===== src/rtl/rx_buffer_pkg.sv =====
// Shared address map and status layout for the UART receive/transmit buffers.
// Latency: n/a (constants, types and one helper function only).
// Backpressure: n/a.
package rx_buffer_pkg;

    // Receive buffer window: slots at BASE..BASE+DEPTH-1, status at BASE+DEPTH.
    localparam int RXB_BASE_ADDR = 10;
    localparam int RXB_DEPTH     = 4;
    localparam int RXB_STAT_OFS  = RXB_DEPTH;
    localparam int RXB_CNT_W     = 3;

    // Status register bit positions.
    localparam int STAT_FULL    = 0;
    localparam int STAT_OVR     = 1;
    localparam int STAT_CNT_LSB = 2;
    localparam int STAT_CNT_MSB = 4;

    // Transmit buffer window (6..9); kept here so the two windows stay disjoint.
    localparam int TXB_BASE_ADDR = 6;
    localparam int TXB_DEPTH     = 4;

    typedef enum logic {
        ST_FILL = 1'b0,
        ST_FULL = 1'b1
    } rxb_state_t;

    // Pack count and flags into the CPU-visible status byte.
    function automatic logic [7:0] rxb_status(input logic [RXB_CNT_W-1:0] cnt,
                                              input logic                 ovr,
                                              input logic                 is_full);
        logic [7:0] s;
        s                             = 8'h00;
        s[STAT_FULL]                  = is_full;
        s[STAT_OVR]                   = ovr;
        s[STAT_CNT_MSB:STAT_CNT_LSB]  = cnt;
        return s;
    endfunction

endpackage


===== src/rtl/rx_buffer.sv =====
// Receive buffer: captures DEPTH bytes from the UART receiver, CPU reads them by address.
// Latency: 1 cycle from rd to r_data; full rises the cycle after the last byte is captured.
// Backpressure: none; bytes arriving while full are dropped and flagged via sticky overrun.
//
// Ports:
//   clk, reset            clock (rising edge), asynchronous active-high reset
//   rx_done_tick, rx_data byte-valid pulse and byte from the UART receiver
//   rd, address, r_data   CPU read strobe, 4-bit address, registered read data
//   clr                   CPU release pulse: restart filling, clear flags
//   full, overrun, count  buffer status
module rx_buffer
    import rx_buffer_pkg::*;
#(
    parameter int DEPTH     = RXB_DEPTH,
    parameter int BASE_ADDR = RXB_BASE_ADDR
) (
    input  logic       clk,
    input  logic       reset,
    input  logic       rx_done_tick,
    input  logic [7:0] rx_data,
    input  logic       rd,
    input  logic [3:0] address,
    input  logic       clr,
    output logic [7:0] r_data,
    output logic       full,
    output logic       overrun,
    output logic [2:0] count
);

    localparam int CNT_W = RXB_CNT_W;

    rxb_state_t       state;
    logic [7:0]       slots [DEPTH];
    logic [CNT_W-1:0] fill_cnt;
    logic             fill_open;
    logic             ovr_base;
    logic [7:0]       rd_mux;

    // A clr in the same cycle as a byte takes effect first, so the byte
    // lands in slot 0 of a freshly released buffer.
    always_comb begin
        fill_cnt  = clr ? '0 : count;
        fill_open = clr || (state == ST_FILL);
        ovr_base  = clr ? 1'b0 : overrun;
    end

    always_ff @(posedge clk or posedge reset) begin
        if (reset) begin
            state   <= ST_FILL;
            count   <= '0;
            overrun <= 1'b0;
            for (int i = 0; i < DEPTH; i++) begin
                slots[i] <= 8'h00;
            end
        end else begin
            state   <= clr ? ST_FILL : state;
            count   <= fill_cnt;
            overrun <= ovr_base;
            if (rx_done_tick) begin
                if (fill_open) begin
                    count <= fill_cnt + CNT_W'(1);
                    if (fill_cnt == CNT_W'(DEPTH - 1)) begin
                        state <= ST_FULL;
                    end
                end else begin
                    overrun <= 1'b1;
                end
            end
            // Slot contents survive clr; only the fill pointer restarts.
            for (int i = 0; i < DEPTH; i++) begin
                if (rx_done_tick && fill_open && (fill_cnt == CNT_W'(i))) begin
                    slots[i] <= rx_data;
                end
            end
        end
    end

    // full is a decode of the state register, so it has no path from inputs.
    assign full = (state == ST_FULL);

    // Read mux sees pre-edge slot and status values, so a same-cycle write
    // or status change is not visible until the following read.
    always_comb begin
        rd_mux = 8'h00;
        for (int i = 0; i < DEPTH; i++) begin
            if (address == 4'(BASE_ADDR + i)) begin
                rd_mux = slots[i];
            end
        end
        if (address == 4'(BASE_ADDR + DEPTH)) begin
            rd_mux = rxb_status(count, overrun, full);
        end
    end

    always_ff @(posedge clk or posedge reset) begin
        if (reset) begin
            r_data <= 8'h00;
        end else if (rd) begin
            r_data <= rd_mux;
        end
    end

endmodule


===== config.mk =====
export PLATFORM = ihp-sg13g2
export DESIGN_NAME = rx_buffer
export DESIGN_NICKNAME = d
export VERILOG_FILES = /design/src/rtl/rx_buffer_pkg.sv /design/src/rtl/rx_buffer.sv
export SDC_FILE = /design/constraint.sdc
export NUM_CORES = 1
export LEC_CHECK = 0
export ABC_CLOCK_PERIOD_IN_PS = 2100
export BUFFER_PORTS_ARGS = -buffer_cell sg13g2_buf_1
export CAP_MARGIN = 20
export CORE_MARGIN = 20
export CORE_UTILIZATION = 41
export CTS_BUF_LIST = sg13g2_buf_4
export CTS_CLUSTER_SIZE = 6
export DETAILED_ROUTE_END_ITERATION = 7
export HOLD_SLACK_MARGIN = 0.06
export PLACE_DENSITY = 0.64
export SLEW_MARGIN = 15
export SYNTH_ARGS = -nofsm -noshare
export SYNTH_HDL_FRONTEND = slang
export SYNTH_SLANG_ARGS = --single-unit

===== constraint.sdc =====
create_clock -name clk -period 2.1 [get_ports clk]
set_clock_uncertainty 0.2 [all_clocks]
set_input_delay 0.315 -clock clk [delete_from_list [all_inputs] [get_ports clk]]
set_output_delay 0.315 -clock clk [all_outputs]
set_load 0.02 [all_outputs]

## After elaboration in Yosys (flattened, before gate mapping)

Index checks and enable logic that the tools add are counted.

- Bitwise gates (word level): 1
- $add $sub $neg: 1
- Muxes and demuxes: 15
- Reduce and logical (&&, ||, !) cells: 7
- Equality and inequality tests: 8

Operators with widths:

| operator | number |
|---|---|
| $mux 8 | 5 |
| $eq 4x4->1 const B | 5 |
| $mux 3 | 3 |
| $mux 1 | 7 |
| $eq 3x2->1 const B | 2 |
| $logic_and 1x1->1 | 5 |
| $add 3x1->3 const B | 1 |
| $eq 3x1->1 const B | 1 |
| $logic_not 3->1 | 1 |
| $logic_or 1x1->1 | 1 |
| $not 1->1 | 1 |

- Register bits: 45
- Logic and storage cells: 40
- Output and inout port bits: 13
- Input bits: 17

## Logic depth before layout (Yosys ltp)

Gate-level depths: netlist (run 1).

- Depth after elaboration: 6
- Gate-level depth with buffers: 5
- Mapped depth without buffers: 4

## Worst setup path before layout (run 1)

Ideal clock, no wire load.

- Path kind: input to register
- Start: input clr
- End: register slots[17] (netlist bit)
- Arrival: 0.822 ns
- Library setup time: 0.118 ns
- Stages on the path: 5
- Required time: 1.782 ns
- Slack: 0.960 ns
- Buffers on the path: 2
- Cell sequence: buf_8 -> nor2_2 -> nand4_1 -> buf_4 -> mux2_1

- Cells in the longest elaborated chain, start to end: 3
- Elaborated cells between the ends (all ways): 5
- Those cells by class: eq/ne: 1; mux: 1; reduce/logical: 3

Ends and longest elaborated chain:

| what | RTL line | text |
|---|---|---|
| start, declared | rx_buffer.sv:23 | `input logic clr,` |
| $mux 3 or $logic_or 1x1->1 (tied branches) | rx_buffer.sv:42, rx_buffer.sv:43 |  |
| $eq 3x1->1 or $logic_and 1x1->1 (tied branches) | rx_buffer.sv:71 | `if (rx_done_tick && fill_open && (fill_cnt == CNT_W'(i))) begin` |
| $logic_and 1x1->1 * | rx_buffer.sv:71 |  |
| end signal, assigned by index | rx_buffer.sv:72 | `slots[i] <= rx_data;` |
| end, declared | rx_buffer.sv:33 | `logic [7:0] slots [DEPTH];` |

Every way passes the cells marked *; elsewhere a longest branch is shown, timed or not.
A chain may end at the register's enable or synchronous reset.

## Final worst setup path (run 1)

- Start: input clr
- End: register slots[3] (netlist bit)

- Cells in the longest elaborated chain, start to end: 3
- Elaborated cells between the ends (all ways): 5
- Those cells by class: eq/ne: 1; mux: 1; reduce/logical: 3

Ends and longest elaborated chain:

| what | RTL line |
|---|---|
| $mux 3 or $logic_or 1x1->1 (tied branches) | rx_buffer.sv:42, rx_buffer.sv:43 |
| $eq 3x2->1 or $logic_and 1x1->1 (tied branches) | rx_buffer.sv:71 |
| $logic_and 1x1->1 * | rx_buffer.sv:71 |

Marked as above.

==> results_dict.tcl, run 1 <==
set metrics [dict create \
    status "complete, no violations" \
    wl_per_cell_um 28.5 \
    synthDistinctLibCells 25 \
    cts.clk_slew.worst_paths_ns 0.05 \
    grt_max_degree 9 \
    setup_viol 0 \
    well_tap_count 0 \
    drt-metal2-wl_um 3130 \
    fin_area_mm2 0.00418 \
    antenna_found_initial 0 \
    power.density_mw_per_mm2 525 \
    setup_tns_ns 0 \
    grt_pass1_vias 1565 \
    fmax_ghz 0.611 \
    die-width_um 137 \
    synth-main-ff-cell "dfrbpq_1" \
    reg2reg_slack_ns 0.79 \
    clk_latency_ns 0.23 \
    p_leak_nw 308 \
    core-area_mm2 0.00875 \
    criticalPathCategory "primary input to flop" \
    clock-root-buffer "buf_4" \
    htree_levels 3 \
    peakVddDrop_v 0.00220 \
    place_area_mm2 0.00402 \
    n_antenna_cell 0 \
    post_cts_resized 0 \
    first_pass_iters 4 \
    multiInputGateArea_mm2 0.00144 \
    start_kind "primary input" \
    routed_wirelength_um 6280 \
    nets 236 \
    rsz0062_at_grt "no" \
    ys_ff_latch 45 \
    grt_use_total 0.0500 \
    port-buffer-count 29 \
    synth_top_area_cell "dfrbpq_1" \
    dp_slack_ns 0.608 \
    arrival_ns 1.55 \
    fin_crit_sh 0.780 \
    netlist.area_leader.share 0.576 \
    timing.hold.ws_ns 0.0979 \
    hold_path.class "flop to flop" \
    synthTopCellsByCount "45 x dfrbpq_1, 43 x mux2_1, 9 x a21oi_1" \
    synth_nets 187 \
    cts_tree "built" \
    top_layer "Metal4" \
    finalMaxSlewViolations 0 \
    end_kind "flop" \
    numCtsBuffers 9 \
    worst_pin_slew_ns 0.296 \
    syn_inst 170 \
    ys_seq_area_frac 0.576 \
    hold_viol 0 \
    cts_buffer_depth 2 \
    area_delta_synth_final_pct 9.10 \
    io_pins 30 \
    drt-initial-drc-count 45 \
    wl_metal3_um 3110 \
    via_per_inst 6.34 \
    drv_fanout 0 \
    yosys-top-cells-area "dfrbpq_1 58%, mux2_1 20%, a21oi_1 2.1%, a221oi_1 1.9%, buf_4 1.9%" \
    overflow 0 \
    rows 24 \
    fp.dieH_um 137 \
    drv_cap 0 \
    relSlewSlack 0.882 \
    post-cts-setup-buffer-count 0 \
    drive_above_1_share 0.0591 \
    path_max_fanout 8 \
    drc_errors 0 \
    gp_congestion 0.470 \
    yosys.cell_count.top_type "dfrbpq_1" \
    required_ns 2.01 \
    dieArea_mm2 0.0187 \
    postSynthAreaPerCell_um2 22.5 \
    seq_area_mm2 0.00220 \
    vias 1395 \
    clock-sinks 45 \
    finalPower_mw 2.20 \
    period_minus_slack_ns 1.64 \
    synth_area_mm2 0.00383 \
    dr_wl_metal4_um 30 \
    yosys_warnings 1 \
    setup_ws_ns 0.462 \
    num-fill-cells 499 \
    dp_hpwl_um 4730 \
    grt_pass1_wl_um 10100 \
    ant_nets 0 \
    start_util 0.438 \
]
through the flow:
step	std cells	util
after floorplan	170	-
after global placement	207	0.459
after detailed placement	207	0.459
after CTS	220	0.477
after global routing	220	0.477
final	220	0.477
final cells by class:
| cell class | count | area share |
|---|---|---|
| clock inverter | 3 | 0.00391 |
| multi-input combinational | 110 | 0.345 |
| inverter | 6 | 0.00782 |
| sequential | 45 | 0.528 |
| clock buffer | 9 | 0.0313 |
| timing repair buffer | 47 | 0.0842 |
registers in the layout (all words and copies together), names as in the netlist:
| name | count |
|---|---|
| slots | 32 |
| count | 3 |
| overrun | 1 |
| full | 1 |
| r_data | 8 |
critical path: stages:
cell,delay [ns]
dlygate4sd3_1,0.36
buf_1,0.07
buf_1,0.15
nor2_2,0.11
nand4_1,0.11
buf_1,0.24
mux2_1,0.19
timing repair:
action	CTS	global route
endpoints found under the setup margin	0	0
hold buffers	1	0
endpoints found under the hold margin	1	0
power breakdown:
| group | total (mW) | internal, mW | switching, mW |
|---|---|---|---|
| clock network | 0.349 | 0.162 | 0.187 |
| logic | 0.297 | 0.182 | 0.116 |
| registers | 1.55 | 1.47 | 0.0801 |
| total | 2.20 | 1.81 | 0.383 |
cell usage in the layout, fill, tap and decap left out, types with 7 or more instances in the layout:
| cell type | count |
|---|---|
| nor2_1 | 7 |
| inv_1 | 9 |
| mux2_1 | 43 |
| buf_1 | 45 |
| buf_4 | 9 |
| o21ai_1 | 8 |
| dfrbpq_1 | 45 |
| nand2b_1 | 7 |
| a21oi_1 | 9 |
worst paths after layout:
kind                                         end  cells past startpoint                  start
min                        r_data[6]$_DFFE_PP0P_                      2  r_data[6]$_DFFE_PP0P_
max                         slots[3]$_DFFE_PP0P_                      7                    clr
max reg2reg                 slots[3]$_DFFE_PP0P_                      4     count[1]$_DFF_PP0_
max in group asynchronous  r_data[7]$_DFFE_PP0P_                      4                  reset
min in group asynchronous  slots[24]$_DFFE_PP0P_                      2                  reset
min reg2reg                r_data[6]$_DFFE_PP0P_                      2  r_data[6]$_DFFE_PP0P_
routing by layer:
metal | track usage | vias to the layer above
Metal1 | - | 743
Metal2 | 0.114 | 644
Metal3 | 0.0890 | 8
Metal4 | 0 | 0
Metal5 | 0 | -
logic make-up after synthesis:
kind of cell,synth area share
buffers and inverters,0.0478
XOR/XNOR,0.00758
AO/OA/AOI/OAI,0.0800
AND/OR/NAND/NOR,0.0853
multiplexers,0.204
flip-flops,0.576
(Power assumes the default switching activity.)
==> inputs of run 2 (changes only) <==
--- a/config.mk
+++ b/config.mk
@@ -5,7 +5,7 @@
 export SDC_FILE = /design/constraint.sdc
 export NUM_CORES = 1
 export LEC_CHECK = 0
-export ABC_CLOCK_PERIOD_IN_PS = 2100
+export ABC_CLOCK_PERIOD_IN_PS = 1500
 export BUFFER_PORTS_ARGS = -buffer_cell sg13g2_buf_1
 export CAP_MARGIN = 20
 export CORE_MARGIN = 20
@@ -14,7 +14,7 @@
 export CTS_CLUSTER_SIZE = 6
 export DETAILED_ROUTE_END_ITERATION = 7
 export HOLD_SLACK_MARGIN = 0.06
-export PLACE_DENSITY = 0.64
+export PLACE_DENSITY = 0.67
 export SLEW_MARGIN = 15
 export SYNTH_ARGS = -nofsm -noshare
 export SYNTH_HDL_FRONTEND = slang
==> constraint.sdc (replaced) <==
create_clock -name clk -period 1.5 [get_ports clk]
set_clock_uncertainty 0.2 [all_clocks]
set_input_delay 0.225 -clock clk [delete_from_list [all_inputs] [get_ports clk]]
set_output_delay 0.225 -clock clk [all_outputs]
set_load 0.02 [all_outputs]
==> results_dict.tcl, run 2 (same netlist as run 1, synthesis figures left out) <==
set metrics [dict create \
    n_antenna_cell 0 \
    first_pass_iters 4 \
    reg2reg_slack_ns 0.28 \
    setup_viol 0 \
    area_delta_synth_final_pct 13.2 \
    p_seq_frac 0.704 \
    setup_ws_ns 0.280 \
    finalPower_mw 3.09 \
    grt_max_degree 9 \
    cts_tree "built" \
    finalMaxSlewViolations 0 \
    critPathCapture "slots[15]$_DFFE_PP0P_" \
    port-buffer-count 29 \
    fin_crit_sh 0.813 \
    dp_slack_ns 0.206 \
    relSlewSlack 0.915 \
    grt_use_total 0.0510 \
    path_max_fanout 8 \
    antenna_found_initial 0 \
    grt_pass1_vias 1541 \
    required_ns 1.41 \
    power.density_mw_per_mm2 712 \
    arrival_ns 1.13 \
    dp_cells 208 \
    io_pins 30 \
    drv_cap 0 \
    fmax_ghz 0.820 \
    period_minus_slack_ns 1.22 \
    mostFrequentLayoutCells "45 x dfrbpq_1, 43 x mux2_1, 36 x buf_1, 12 x buf_4" \
    drt-initial-drc-count 48 \
    setup_tns_ns 0 \
    ant_nets 0 \
    dp_hpwl_um 4900 \
    rsz0062_at_grt "no" \
    drive_above_1_share 0.101 \
    status "complete, no violations" \
    nets 244 \
    end_kind "flop" \
    crit_path_start "count[1]$_DFF_PP0_" \
    clk_latency_ns 0.23 \
    hold_path.class "flop to flop" \
    overflow 0 \
    core-area_mm2 0.00875 \
    routed_wirelength_um 6380 \
    p_comb_frac 0.141 \
    criticalPathCategory "flop to flop" \
    peakVddDrop_v 0.00462 \
    cts_buffer_depth 2 \
    vias 1398 \
    largest_reg_flops 32 \
    largest_register "slots" \
    cts.clk_slew.worst_paths_ns 0.04 \
    r2r_start "count[1]$_DFF_PP0_" \
    netSwitchingPower_uw 532 \
    numCtsBuffers 9 \
    hold_viol 0 \
    start_kind "flop" \
    gp_congestion 0.468 \
    p_sw_frac 0.172 \
    r2r-end "slots[15]$_DFFE_PP0P_" \
    clock-sinks 45 \
    drc_errors 0 \
    clock-root-buffer "buf_4" \
    well_tap_count 0 \
    rows 24 \
    fp.dieH_um 137 \
    timing.hold.ws_ns 0.0897 \
    drv_fanout 0 \
    start_util 0.438 \
    layoutNonFillerInstCount 228 \
    pwr-share-clk 0.154 \
    worst_pin_slew_ns 0.212 \
    via_per_inst 6.13 \
    p_leak_nw 299 \
    ff2ff_path_depth 4 \
    final_common_cell "dfrbpq_1" \
    post-cts-setup-buffer-count 0 \
    grt_pass1_wl_um 10100 \
    largest_registers "slots x32, r_data x8, count x3" \
    wl_per_cell_um 28.0 \
    htree_levels 3 \
    die-width_um 137 \
    intPower_mw 2.55 \
    dieArea_mm2 0.0187 \
]
==> run 2: changes by cell type in the layout (fill, tap and decap cells not counted), sizes merged <==
cell and change:
buf +1, dlygate4sd3 +7
==> run 2: what timing repair did <==
action / 4_1_cts / 5_1_grt
hold endpoints to repair: 32 / 0
resized for setup: 0 / 0
hold buffers: 8 / 0
==> run 2: metal layers <==
| metal | vias to the layer above | global-route usage | wire length [um] |
|---|---|---|---|
| Metal5 | - | 0 | 0 |
| Metal4 | 0 | 0 | 36 |
| Metal3 | 11 | 0.0823 | 2810 |
| Metal2 | 622 | 0.127 | 3530 |
| Metal1 | 765 | - | - |
==> run 2: critical path, cell delays in order, from the launching register on <==
cell,delay (ns)
dfrbpq_1,0.26
nor2b_2,0.17
nand4_1,0.13
buf_2,0.19
mux2_1,0.16
==> run 2: metrics by stage <==
step | instance area [um2] | util
finish | 4330 | 0.495
global route | 4330 | 0.495
CTS | 4330 | 0.495
detailed placement | 4060 | 0.464
global placement | 4060 | 0.464
floorplan | 3830 | -
==> run 2: final cells by class <==
| class | count | area [um2] |
|---|---|---|
| timing repair buffer | 55 | 508 |
| clock inverter | 3 | 16.3 |
| clock buffer | 9 | 131 |
| multi-input combinational | 110 | 1440 |
| inverter | 6 | 32.7 |
| sequential | 45 | 2200 |
| fill | 504 | 4420 |
==> run 2: worst min path at each step <==
stage                                     start               endpoint  slack [ns]  depth (start not counted)
after global placement    r_data[6]$_DFFE_PP0P_  r_data[6]$_DFFE_PP0P_        0.08                          2
after floorplan           slots[25]$_DFFE_PP0P_  slots[25]$_DFFE_PP0P_         0.1                          1
after detailed placement  r_data[6]$_DFFE_PP0P_  r_data[6]$_DFFE_PP0P_        0.08                          2
after global routing                         rd  r_data[4]$_DFFE_PP0P_        0.11                          2
final                     r_data[6]$_DFFE_PP0P_  r_data[6]$_DFFE_PP0P_        0.09                          2
after CTS                            address[3]  r_data[5]$_DFFE_PP0P_        0.09                          3
==> run 2: power groups by stage <==
stage	Clock, mW	Combinational [mW]	Sequential (mW)
after global placement	0	0.422	2.19
after CTS	0.488	0.439	2.18
after detailed placement	0	0.427	2.20
after floorplan	0	0.323	2.17
final	0.475	0.437	2.17
after global routing	0.532	0.474	2.20
==> inputs of run 3 (changes only) <==
--- a/config.mk
+++ b/config.mk
@@ -5,7 +5,8 @@
 export SDC_FILE = /design/constraint.sdc
 export NUM_CORES = 1
 export LEC_CHECK = 0
-export ABC_CLOCK_PERIOD_IN_PS = 1500
+export ABC_AREA = 1
+export ABC_CLOCK_PERIOD_IN_PS = 1030
 export BUFFER_PORTS_ARGS = -buffer_cell sg13g2_buf_1
 export CAP_MARGIN = 20
 export CORE_MARGIN = 20
==> constraint.sdc (replaced) <==
create_clock -name clk -period 1.03 [get_ports clk]
set_clock_uncertainty 0.2 [all_clocks]
set_input_delay 0.1545 -clock clk [delete_from_list [all_inputs] [get_ports clk]]
set_output_delay 0.1545 -clock clk [all_outputs]
set_load 0.02 [all_outputs]
==> results_dict.tcl, run 3 <==
set metrics [dict create \
    arrival_ns 0.99 \
    htree_levels 3 \
    io_pins 30 \
    netSwitchingPower_uw 935 \
    yosys.cell_count.top_type "nand2_1" \
    mostFrequentLayoutCells "68 x nand2_1, 47 x buf_1, 41 x dfrbpq_1, 34 x o21ai_1, 29 x nor2_1" \
    path_buf_inv 4 \
    numCtsBuffers 9 \
    ff2ff_path_depth 7 \
    setup_tns_ns -0.887 \
    yosys_warnings 1 \
    ys_ff_latch 45 \
    synth_nets 269 \
    drt-initial-drc-count 79 \
    largest_reg_flops 32 \
    drt-metal2-wl_um 3940 \
    drive_above_1_share 0.174 \
    wl_per_cell_um 21.7 \
    p_leak_nw 293 \
    start_util 0.426 \
    overflow 0 \
    finalPower_mw 4.73 \
    core-area_mm2 0.00925 \
    criticalPathCategory "flop to flop" \
    hp-start "slots[0]$_DFFE_PP0P_" \
    fp.dieH_um 138 \
    min_path_cells 2 \
    synth_top_area_cell "dfrbpq_1" \
    num-fill-cells 508 \
    place_area_mm2 0.00451 \
    syn_inst 252 \
    first_pass_iters 4 \
    rsz0062_at_grt "yes" \
    intPower_mw 3.79 \
    nets 362 \
    dp_cells 314 \
    well_tap_count 0 \
    setup_ws_ns -0.0577 \
    grt_max_degree 9 \
    wl_metal3_um 3540 \
    dieArea_mm2 0.0191 \
    dp_hpwl_um 5640 \
    peakVddDrop_v 0.00665 \
    relSlewSlack 0.925 \
    largest_registers "slots x32, r_data x8, count x3" \
    timing.hold.ws_ns 0.0911 \
    cp_cell_sequence "inv_4 > nor2_2 > buf_1 > nand3_1 > buf_4 > buf_8 > o21ai_1" \
    grt_pass1_vias 2002 \
    cp_slowest_cell "dfrbpq_2" \
    gp_congestion 0.497 \
    end_kind "flop" \
    status "finished, violations left" \
    synthTopCellsByCount "73 x nand2_1, 45 x dfrbpq_1, 34 x o21ai_1" \
    ys_seq_area_frac 0.559 \
    grt_pass1_wl_um 12000 \
    r2r_start "count[1]$_DFF_PP0_" \
    cts_tree "built" \
    clk_latency_ns 0.23 \
    dp_slack_ns -0.130 \
    worst_pin_slew_ns 0.188 \
    period_minus_slack_ns 1.09 \
    fin_area_mm2 0.00511 \
    rows 25 \
    die-width_um 138 \
    port-buffer-count 29 \
    hold_viol 0 \
    setup_viol 32 \
    fmax_ghz 0.919 \
    n_antenna_cell 0 \
    largest_register "slots" \
    dr_wl_metal4_um 107 \
    hold_path_end "slots[0]$_DFFE_PP0P_" \
    failed_checks "setup timing" \
    netlist.area_leader.share 0.559 \
    via_per_inst 5.46 \
    pwr-share-clk 0.158 \
    max_stage_delay_ns 0.21 \
    clock-root-buffer "buf_4" \
    antenna_found_initial 0 \
    p_seq_frac 0.686 \
    synthDistinctLibCells 19 \
    required_ns 0.94 \
    power.density_mw_per_mm2 925 \
    clock-sinks 45 \
    drc_errors 0 \
    hold_path.class "flop to flop" \
    yosys-top-cells-area "dfrbpq_1 56%, nand2_1 13%, o21ai_1 7.8%, nor2_1 5.9%, nand3_1 3.2%" \
    p_comb_frac 0.156 \
    start_kind "flop" \
    p_sw_frac 0.198 \
    cts_buffer_depth 2 \
    path_max_fanout 8 \
    reg2reg_slack_ns -0.06 \
    r2r-end "slots[9]$_DFFE_PP0P_" \
    final_common_cell "nand2_1" \
    postSynthAreaPerCell_um2 15.7 \
    fin_crit_sh 1.06 \
    finalMaxSlewViolations 0 \
    vias 1912 \
    routed_wirelength_um 7590 \
    synth_area_mm2 0.00394 \
    grt_use_total 0.0560 \
    area_delta_synth_final_pct 29.6 \
    cts.clk_slew.worst_paths_ns 0.05 \
    utilization 0.553 \
    drv_fanout 0 \
    cp_top_family "buffers and inverters" \
    ant_nets 0 \
    layoutNonFillerInstCount 350 \
    synth-main-ff-cell "dfrbpq_1" \
    drv_cap 0 \
]
run 3: cell count changes in the layout (fill, tap and decap cells not counted), sizes merged, moves of 5 or more:
| cell | change |
|---|---|
| dlygate4sd3 | +6 |
| buf | +30 |
| a22oi | -5 |
| nand2b | -7 |
| inv | +17 |
| nor2b | +6 |
| nand3 | +10 |
| a221oi | -5 |
| mux2 | -43 |
| o21ai | +26 |
| nor2 | +27 |
| nand2 | +69 |
run 3: tightest hold or removal path: stages (launching register included):
cell and delay [ns]:
dfrbpq_1 0.18, nand2_1 0.04, o21ai_1 0.04
run 3: power by group through the flow:
| stage | Clock [mW] | Combinational (mW) | Sequential (mW) |
|---|---|---|---|
| global placement | 0 | 0.622 | 3.26 |
| floorplan | 0 | 0.426 | 3.23 |
| detailed placement | 0 | 0.637 | 3.27 |
| finish | 0.748 | 0.736 | 3.24 |
| CTS | 0.768 | 0.698 | 3.24 |
| global route | 0.834 | 0.817 | 3.28 |
run 3: worst max path at each step:
stage	start	cells after the start	to	slack, ns
5_1_grt	full$_DFF_PP0_	5	slots[0]$_DFFE_PP0P_	-0.11
6_report	count[1]$_DFF_PP0_	7	slots[9]$_DFFE_PP0P_	-0.06
4_1_cts	count[1]$_DFF_PP0_	7	slots[26]$_DFFE_PP0P_	-0.03
3_3_place_gp	clr	7	slots[25]$_DFFE_PP0P_	-0.13
2_1_floorplan	count[0]$_DFF_PP0_	6	slots[16]$_DFFE_PP0P_	0.007
3_5_place_dp	clr	7	slots[27]$_DFFE_PP0P_	-0.13
run 3: timing repair:
action                                  CTS  global route
hold buffers                             13             2
setup buffers                             1             5
hold endpoints to repair                 52             6
pin swaps                                 3             3
endpoints found under the setup margin   22            43
gates resized for setup                  13            14
run 3: area by class of cell:
class	count	area [um2]	area share
clock inverters	7	38.1	0.00745
flip-flops and latches	45	2210	0.433
multi-input cells	179	1490	0.291
repair buffers	91	1130	0.220
inverters	19	120	0.0234
clock buffers	9	131	0.0256
run 3: metal layers:
layer | global-route usage | vias up | share of wire
Metal1 | - | 1037 | -
Metal2 | 0.141 | 847 | 0.52
Metal3 | 0.0895 | 28 | 0.47
Metal4 | 0 | 0 | 0.014
Metal5 | 0 | - | 0
run 3: kinds of logic after synthesis:
group,share of synthesized area
buf+inv,0.0718
compound gates,0.0980
flops,0.559
simple gates,0.268
xor+xnor,0.00368
